===== src/rtl/bus_sequencer.sv =====
// Command FIFO feeding a one-at-a-time req/ack bus sequencer (write, read, poll, reserved).
// Define BUS_SEQUENCER_POLL_EN to build the poll op (masked compare with bounded retry).
module bus_sequencer #(
    parameter int ADDR_W     = 32,
    parameter int DATA_W     = 32,
    parameter int FIFO_DEPTH = 4,
    parameter int POLL_MAX   = 16
) (
    input  logic              clk,
    input  logic              rst,
    input  logic              cmd_valid,
    output logic              cmd_ready,
    input  logic [1:0]        cmd_op,
    input  logic [ADDR_W-1:0] cmd_addr,
    input  logic [DATA_W-1:0] cmd_wdata,
    input  logic [DATA_W-1:0] cmd_mask,
    output logic              bus_req,
    output logic              bus_we,
    output logic [ADDR_W-1:0] bus_addr,
    output logic [DATA_W-1:0] bus_wdata,
    input  logic              bus_ack,
    input  logic [DATA_W-1:0] bus_rdata,
    output logic              rsp_valid,
    output logic [DATA_W-1:0] rsp_data,
    output logic              rsp_err,
    output logic              busy
);
    localparam int PTR_W = (FIFO_DEPTH > 1) ? $clog2(FIFO_DEPTH) : 1;
    localparam logic [PTR_W:0] DEPTH_C = (PTR_W+1)'(FIFO_DEPTH);

    localparam logic [1:0] OP_WR   = 2'b00;
    localparam logic [1:0] OP_RD   = 2'b01;
    localparam logic [1:0] OP_RSV  = 2'b11;

    typedef struct packed {
        logic [1:0]        op;
        logic [ADDR_W-1:0] addr;
        logic [DATA_W-1:0] wdata;
`ifdef BUS_SEQUENCER_POLL_EN
        logic [DATA_W-1:0] mask;
`endif
    } cmd_t;

    typedef enum logic [1:0] {IDLE, REQ, GAP, RSP} state_t;

    cmd_t             mem [FIFO_DEPTH];
    cmd_t             in_cmd, head, cur, cur_nxt;
    logic [PTR_W-1:0] wr_ptr, rd_ptr;
    logic [PTR_W:0]   count;
    logic             full, empty, push, pop, head_bus;
    state_t           state, state_nxt;
    logic [DATA_W-1:0] rsp_data_nxt;
    logic             rsp_err_nxt;

    assign full      = (count == DEPTH_C);
    assign empty     = (count == '0);
    assign cmd_ready = !full;
    assign push      = cmd_valid && !full;
    assign head      = mem[rd_ptr];

    always_comb begin
        in_cmd       = '0;
        in_cmd.op    = cmd_op;
        in_cmd.addr  = cmd_addr;
        in_cmd.wdata = cmd_wdata;
`ifdef BUS_SEQUENCER_POLL_EN
        in_cmd.mask  = cmd_mask;
`endif
    end

`ifdef BUS_SEQUENCER_POLL_EN
    localparam int CNT_W = $clog2(POLL_MAX + 1);
    logic [CNT_W-1:0] attempts, attempts_nxt;
    logic             poll_hit;

    assign head_bus = (head.op != OP_RSV);
    assign poll_hit = ((bus_rdata & cur.mask) == (cur.wdata & cur.mask));
`else
    // Without the poll feature, op 10 falls into the reserved path.
    logic unused_mask;
    assign unused_mask = ^cmd_mask;
    assign head_bus    = (head.op == OP_WR) || (head.op == OP_RD);
`endif

    always_ff @(posedge clk or posedge rst) begin
        if (rst) begin
            wr_ptr <= '0;
            rd_ptr <= '0;
            count  <= '0;
        end else begin
            if (push) wr_ptr <= wr_ptr + 1'b1;
            if (pop)  rd_ptr <= rd_ptr + 1'b1;
            case ({push, pop})
                2'b10:   count <= count + 1'b1;
                2'b01:   count <= count - 1'b1;
                default: count <= count;
            endcase
        end
    end

    always_ff @(posedge clk) begin
        if (push) mem[wr_ptr] <= in_cmd;
    end

    always_ff @(posedge clk or posedge rst) begin
        if (rst) begin
            state    <= IDLE;
            cur      <= '0;
            rsp_data <= '0;
            rsp_err  <= 1'b0;
`ifdef BUS_SEQUENCER_POLL_EN
            attempts <= '0;
`endif
        end else begin
            state    <= state_nxt;
            cur      <= cur_nxt;
            rsp_data <= rsp_data_nxt;
            rsp_err  <= rsp_err_nxt;
`ifdef BUS_SEQUENCER_POLL_EN
            attempts <= attempts_nxt;
`endif
        end
    end

    always_comb begin
        state_nxt    = state;
        cur_nxt      = cur;
        rsp_data_nxt = rsp_data;
        rsp_err_nxt  = rsp_err;
        pop          = 1'b0;
`ifdef BUS_SEQUENCER_POLL_EN
        attempts_nxt = attempts;
`endif
        case (state)
            IDLE: begin
                if (!empty) begin
                    pop          = 1'b1;
                    cur_nxt      = head;
                    rsp_data_nxt = '0;
                    rsp_err_nxt  = !head_bus;
`ifdef BUS_SEQUENCER_POLL_EN
                    attempts_nxt = '0;
`endif
                    state_nxt    = head_bus ? REQ : RSP;
                end
            end
            REQ: begin
                if (bus_ack) begin
                    rsp_data_nxt = (cur.op == OP_WR) ? '0 : bus_rdata;
                    state_nxt    = RSP;
`ifdef BUS_SEQUENCER_POLL_EN
                    // A missed poll retries after a one-cycle gap until POLL_MAX misses.
                    if (cur.op != OP_WR && cur.op != OP_RD && !poll_hit) begin
                        attempts_nxt = attempts + 1'b1;
                        if (attempts_nxt == CNT_W'(POLL_MAX)) rsp_err_nxt = 1'b1;
                        else                                  state_nxt   = GAP;
                    end
`endif
                end
            end
            GAP:     state_nxt = REQ;
            RSP:     state_nxt = IDLE;
            default: state_nxt = IDLE;
        endcase
    end

    assign bus_req   = (state == REQ);
    assign bus_we    = bus_req && (cur.op == OP_WR);
    assign bus_addr  = cur.addr;
    assign bus_wdata = cur.wdata;
    assign rsp_valid = (state == RSP);
    assign busy      = !empty || (state != IDLE);

endmodule


===== config.mk =====
export PLATFORM = ihp-sg13g2
export DESIGN_NAME = bus_sequencer
export DESIGN_NICKNAME = d
export VERILOG_FILES = /design/src/rtl/bus_sequencer.sv
export SDC_FILE = /design/constraint.sdc
export NUM_CORES = 1
export LEC_CHECK = 0
export ABC_AREA = 1
export BUFFER_PORTS_ARGS = -buffer_cell sg13g2_buf_2
export CORE_MARGIN = 35
export CORE_UTILIZATION = 48
export CTS_CLUSTER_SIZE = 8
export DETAILED_ROUTE_END_ITERATION = 8
export HOLD_SLACK_MARGIN = 0.08
export PLACE_DENSITY = 0.7
export SYNTH_ARGS = -nofsm -noshare
export SYNTH_HDL_FRONTEND = slang
export SYNTH_SLANG_ARGS = --single-unit

===== constraint.sdc =====
create_clock -name clk -period 2.8 [get_ports clk]
set_input_delay 0.42 -clock clk [delete_from_list [all_inputs] [get_ports clk]]
set_output_delay 0.42 -clock clk [all_outputs]
set_load 0.03 [all_outputs]

==> metrics <==
H-tree depth=3; fillers=3436; fin worst setup slack=1.13 ns; Tapcell Cnt=0; Slew Viols, Final=0; Tmin final=1.67 ns; post-synth top area share=58.0%; post-CTS resize count=0; I/O Pins=236; Critical Path Fanout Max=7; Final Power=21.1 mW; share of layout cells above drive strength 1=11.7%; number of global-route vias before repair=13400; overall die width=325 um; final instance area=36400 sq um; Worst Skew=0.0112 ns; Syn-to-layout area delta=16.3%; WP data required=2.97 ns; XOR/XNOR Fraction of Synth Area=0.232%; Area contributors post-synth=dfrbpq_1 (58%), o21ai_1 (15%), nand2_1 (7.8%); arrival time worst endpoint=1.84 ns; GRT overflow=0; total negative setup slack=0 ns; final hold vios=0; R2R Path End=mem[0][43]; mux contribution to synthesized area=0%; DR vias=12900; Setup crit end kind=flop; nets=2540; clock sink count=371; Cells after DPL=2348; CTS tree=built; Die Y=325 um; routed wire length=57.7 mm; register area share after synthesis=58.0%; register-to-register path setup slack=1.13 ns; max-fanout violation count=0; Mapped Area=31300 sq um; hold path depth=1; # port buffers=203; worst-skew pair later-pin latency=0.32 ns; antenna violations before repair=0; DPL Wire Length=45.5 mm; antenna cells=0; largest net degree at the start of global routing=9; Core Box Area=63700 sq um; cell depth of the worst flop-to-flop path=7; CP max stage cell=nand3_1; DRC=0; via-per-instance ratio=5.38; unrepaired setup endpoints after global routing=no; Worst Tran Pin Value=0.445 ns; Worst-path clk slew=0.03 ns; Placer Congestion=0.544; CTS Buffer Depth=3; #FFs+latches synth=371; Primary FF master, synth=dfrbpq_1; Setup Viol. Count Final=0; Synth area leader=dfrbpq_1; worst min-delay path category=flop to flop; most frequent cell after synthesis=o21ai_1; crit path buf inv count=3; post-synthesis simple-gate area fraction=11.0%; yosys warns=1; initial drt markers=447; Post-CTS Hold Buffers=0; Static Leak=1920 nW; # rows=66; hold endpoint=wr_ptr[0]; Top Family by Delay on Critical Path=simple AND/OR/NAND/NOR gates; startpoint types=flop; Setup Fix Bufs, Post-CTS=0; MaxCap Viol Count=0; Avg Inst Size Synth=16.7 sq um; outcome=completed; cell count after synthesis=1871; worst slack, placed=0.881 ns; peak supply drop=0.0293 V; GRT Util Overall=6.90%; clk root buf=buf_8; total area of sequential cells=18200 sq um; Num CTS Buffers=56; First-pass DRT Iterations=4; synth cell count leaders=o21ai_1 (527), dfrbpq_1 (371), nand2_1 (338), inv_1 (210), buf_1 (95); Compound-Gate Fraction of Synth Area=18.7%; Critical Path, Cell by Cell=nor2_2, a21oi_1, nand3_1, buf_1, buf_2, buf_1, o21ai_1; pwr dens=580 nW/um^2; Max-slew headroom=82.3%; synth unique cells=22; largest family of logic cells by synthesized area=compound AO/OA/AOI/OAI gates; final worst path period share=59.5%; critical path class=flop to flop; Worst path max stage delay=0.42 ns; Antenna Nets Post-Route=0; Post-Layout Cell Count=2406; Starting Density=49.2%; Crit path top cell by count=buf_1; Fmax achieved=0.600 GHz; worst r2r src=count[0]; first-pass GRT wire length=88.7 mm; Multi-input gate area=9390 sq um; Die Area=106000 sq um; Placed Area=34000 sq um; hold_sp=wr_ptr[0]; post-DR wirelength/cell=24.0 um
-- power breakdown --
part	total [mW]	internal, mW	switching [mW]
clock	4.24	2.76	1.47
combinational	5.56	1.93	3.63
sequential	11.3	10.6	0.776
-- worst max path at each step --
| stage | from | to | cells after the start |
|---|---|---|---|
| 6_report | count[0] | mem[0][43] | 7 |
| 5_1_grt | count[0] | mem[2][32] | 7 |
| 4_1_cts | count[0] | mem[2][32] | 7 |
| 3_5_place_dp | cmd_valid | mem[2][32] | 8 |
| 3_3_place_gp | cmd_valid | mem[2][22] | 8 |
| 2_1_floorplan | rst | bus_addr[0] | 1 |
-- sequential cells by signal, summed over array words and instances (netlist names) --
signal     cells
bus_addr      32
bus_wdata     32
count          3
cur            1
mem          264
rd_ptr         2
rsp_data      32
rsp_err        1
state          2
wr_ptr         2
-- cells in the final DEF (no fill, tap or decap), drive strengths merged --
| cell type | count |
|---|---|
| o21ai | 527 |
| buf | 460 |
| dfrbpq | 371 |
| nand2 | 343 |
| tiehi | 264 |
| inv | 212 |
| nor2 | 77 |
| a21oi | 75 |
| and2 | 35 |
| a21o | 32 |
| xnor2 | 5 |
| nand3 | 2 |
| nor3 | 1 |
| nor2b | 1 |
| nand2b | 1 |
-- cell type report --
cell class / count / area share (%)
flip-flops and latches: 371 / 49.9
multi-input cells: 1099 / 25.8
repair buffers: 402 / 9.19
clock buffers: 58 / 6.69
tie cells: 264 / 5.26
inverters: 212 / 3.18
-- metal layers --
layer	vias up	global-route usage [%]	wire length (um)
Metal5	-	0	0
Metal2	5721	17.2	32300
Metal4	0	0	804
Metal1	7081	-	-
Metal3	139	10.9	24600
-- logic make-up (layout without fill, tap and decap cells) --
| family | after synthesis | after routing |
|---|---|---|
| AO/OA/AOI/OAI | 634 | 634 |
| AND/OR/NAND/NOR | 460 | 460 |
| buffers and inverters | 400 | 672 |
| flip-flops | 371 | 371 |
| XOR/XNOR | 5 | 5 |
| other | 1 | 264 |
-- stage by stage --
step / hold WS [ns] / util (%)
2_1_floorplan: 0.260 / -
3_3_place_gp: 0.271 / 53.3
3_5_place_dp: 0.275 / 53.3
4_1_cts: 0.284 / 57.2
5_1_grt: 0.279 / 57.2
6_report: 0.281 / 57.2
Note: power is estimated with default switching activity, not from simulation.
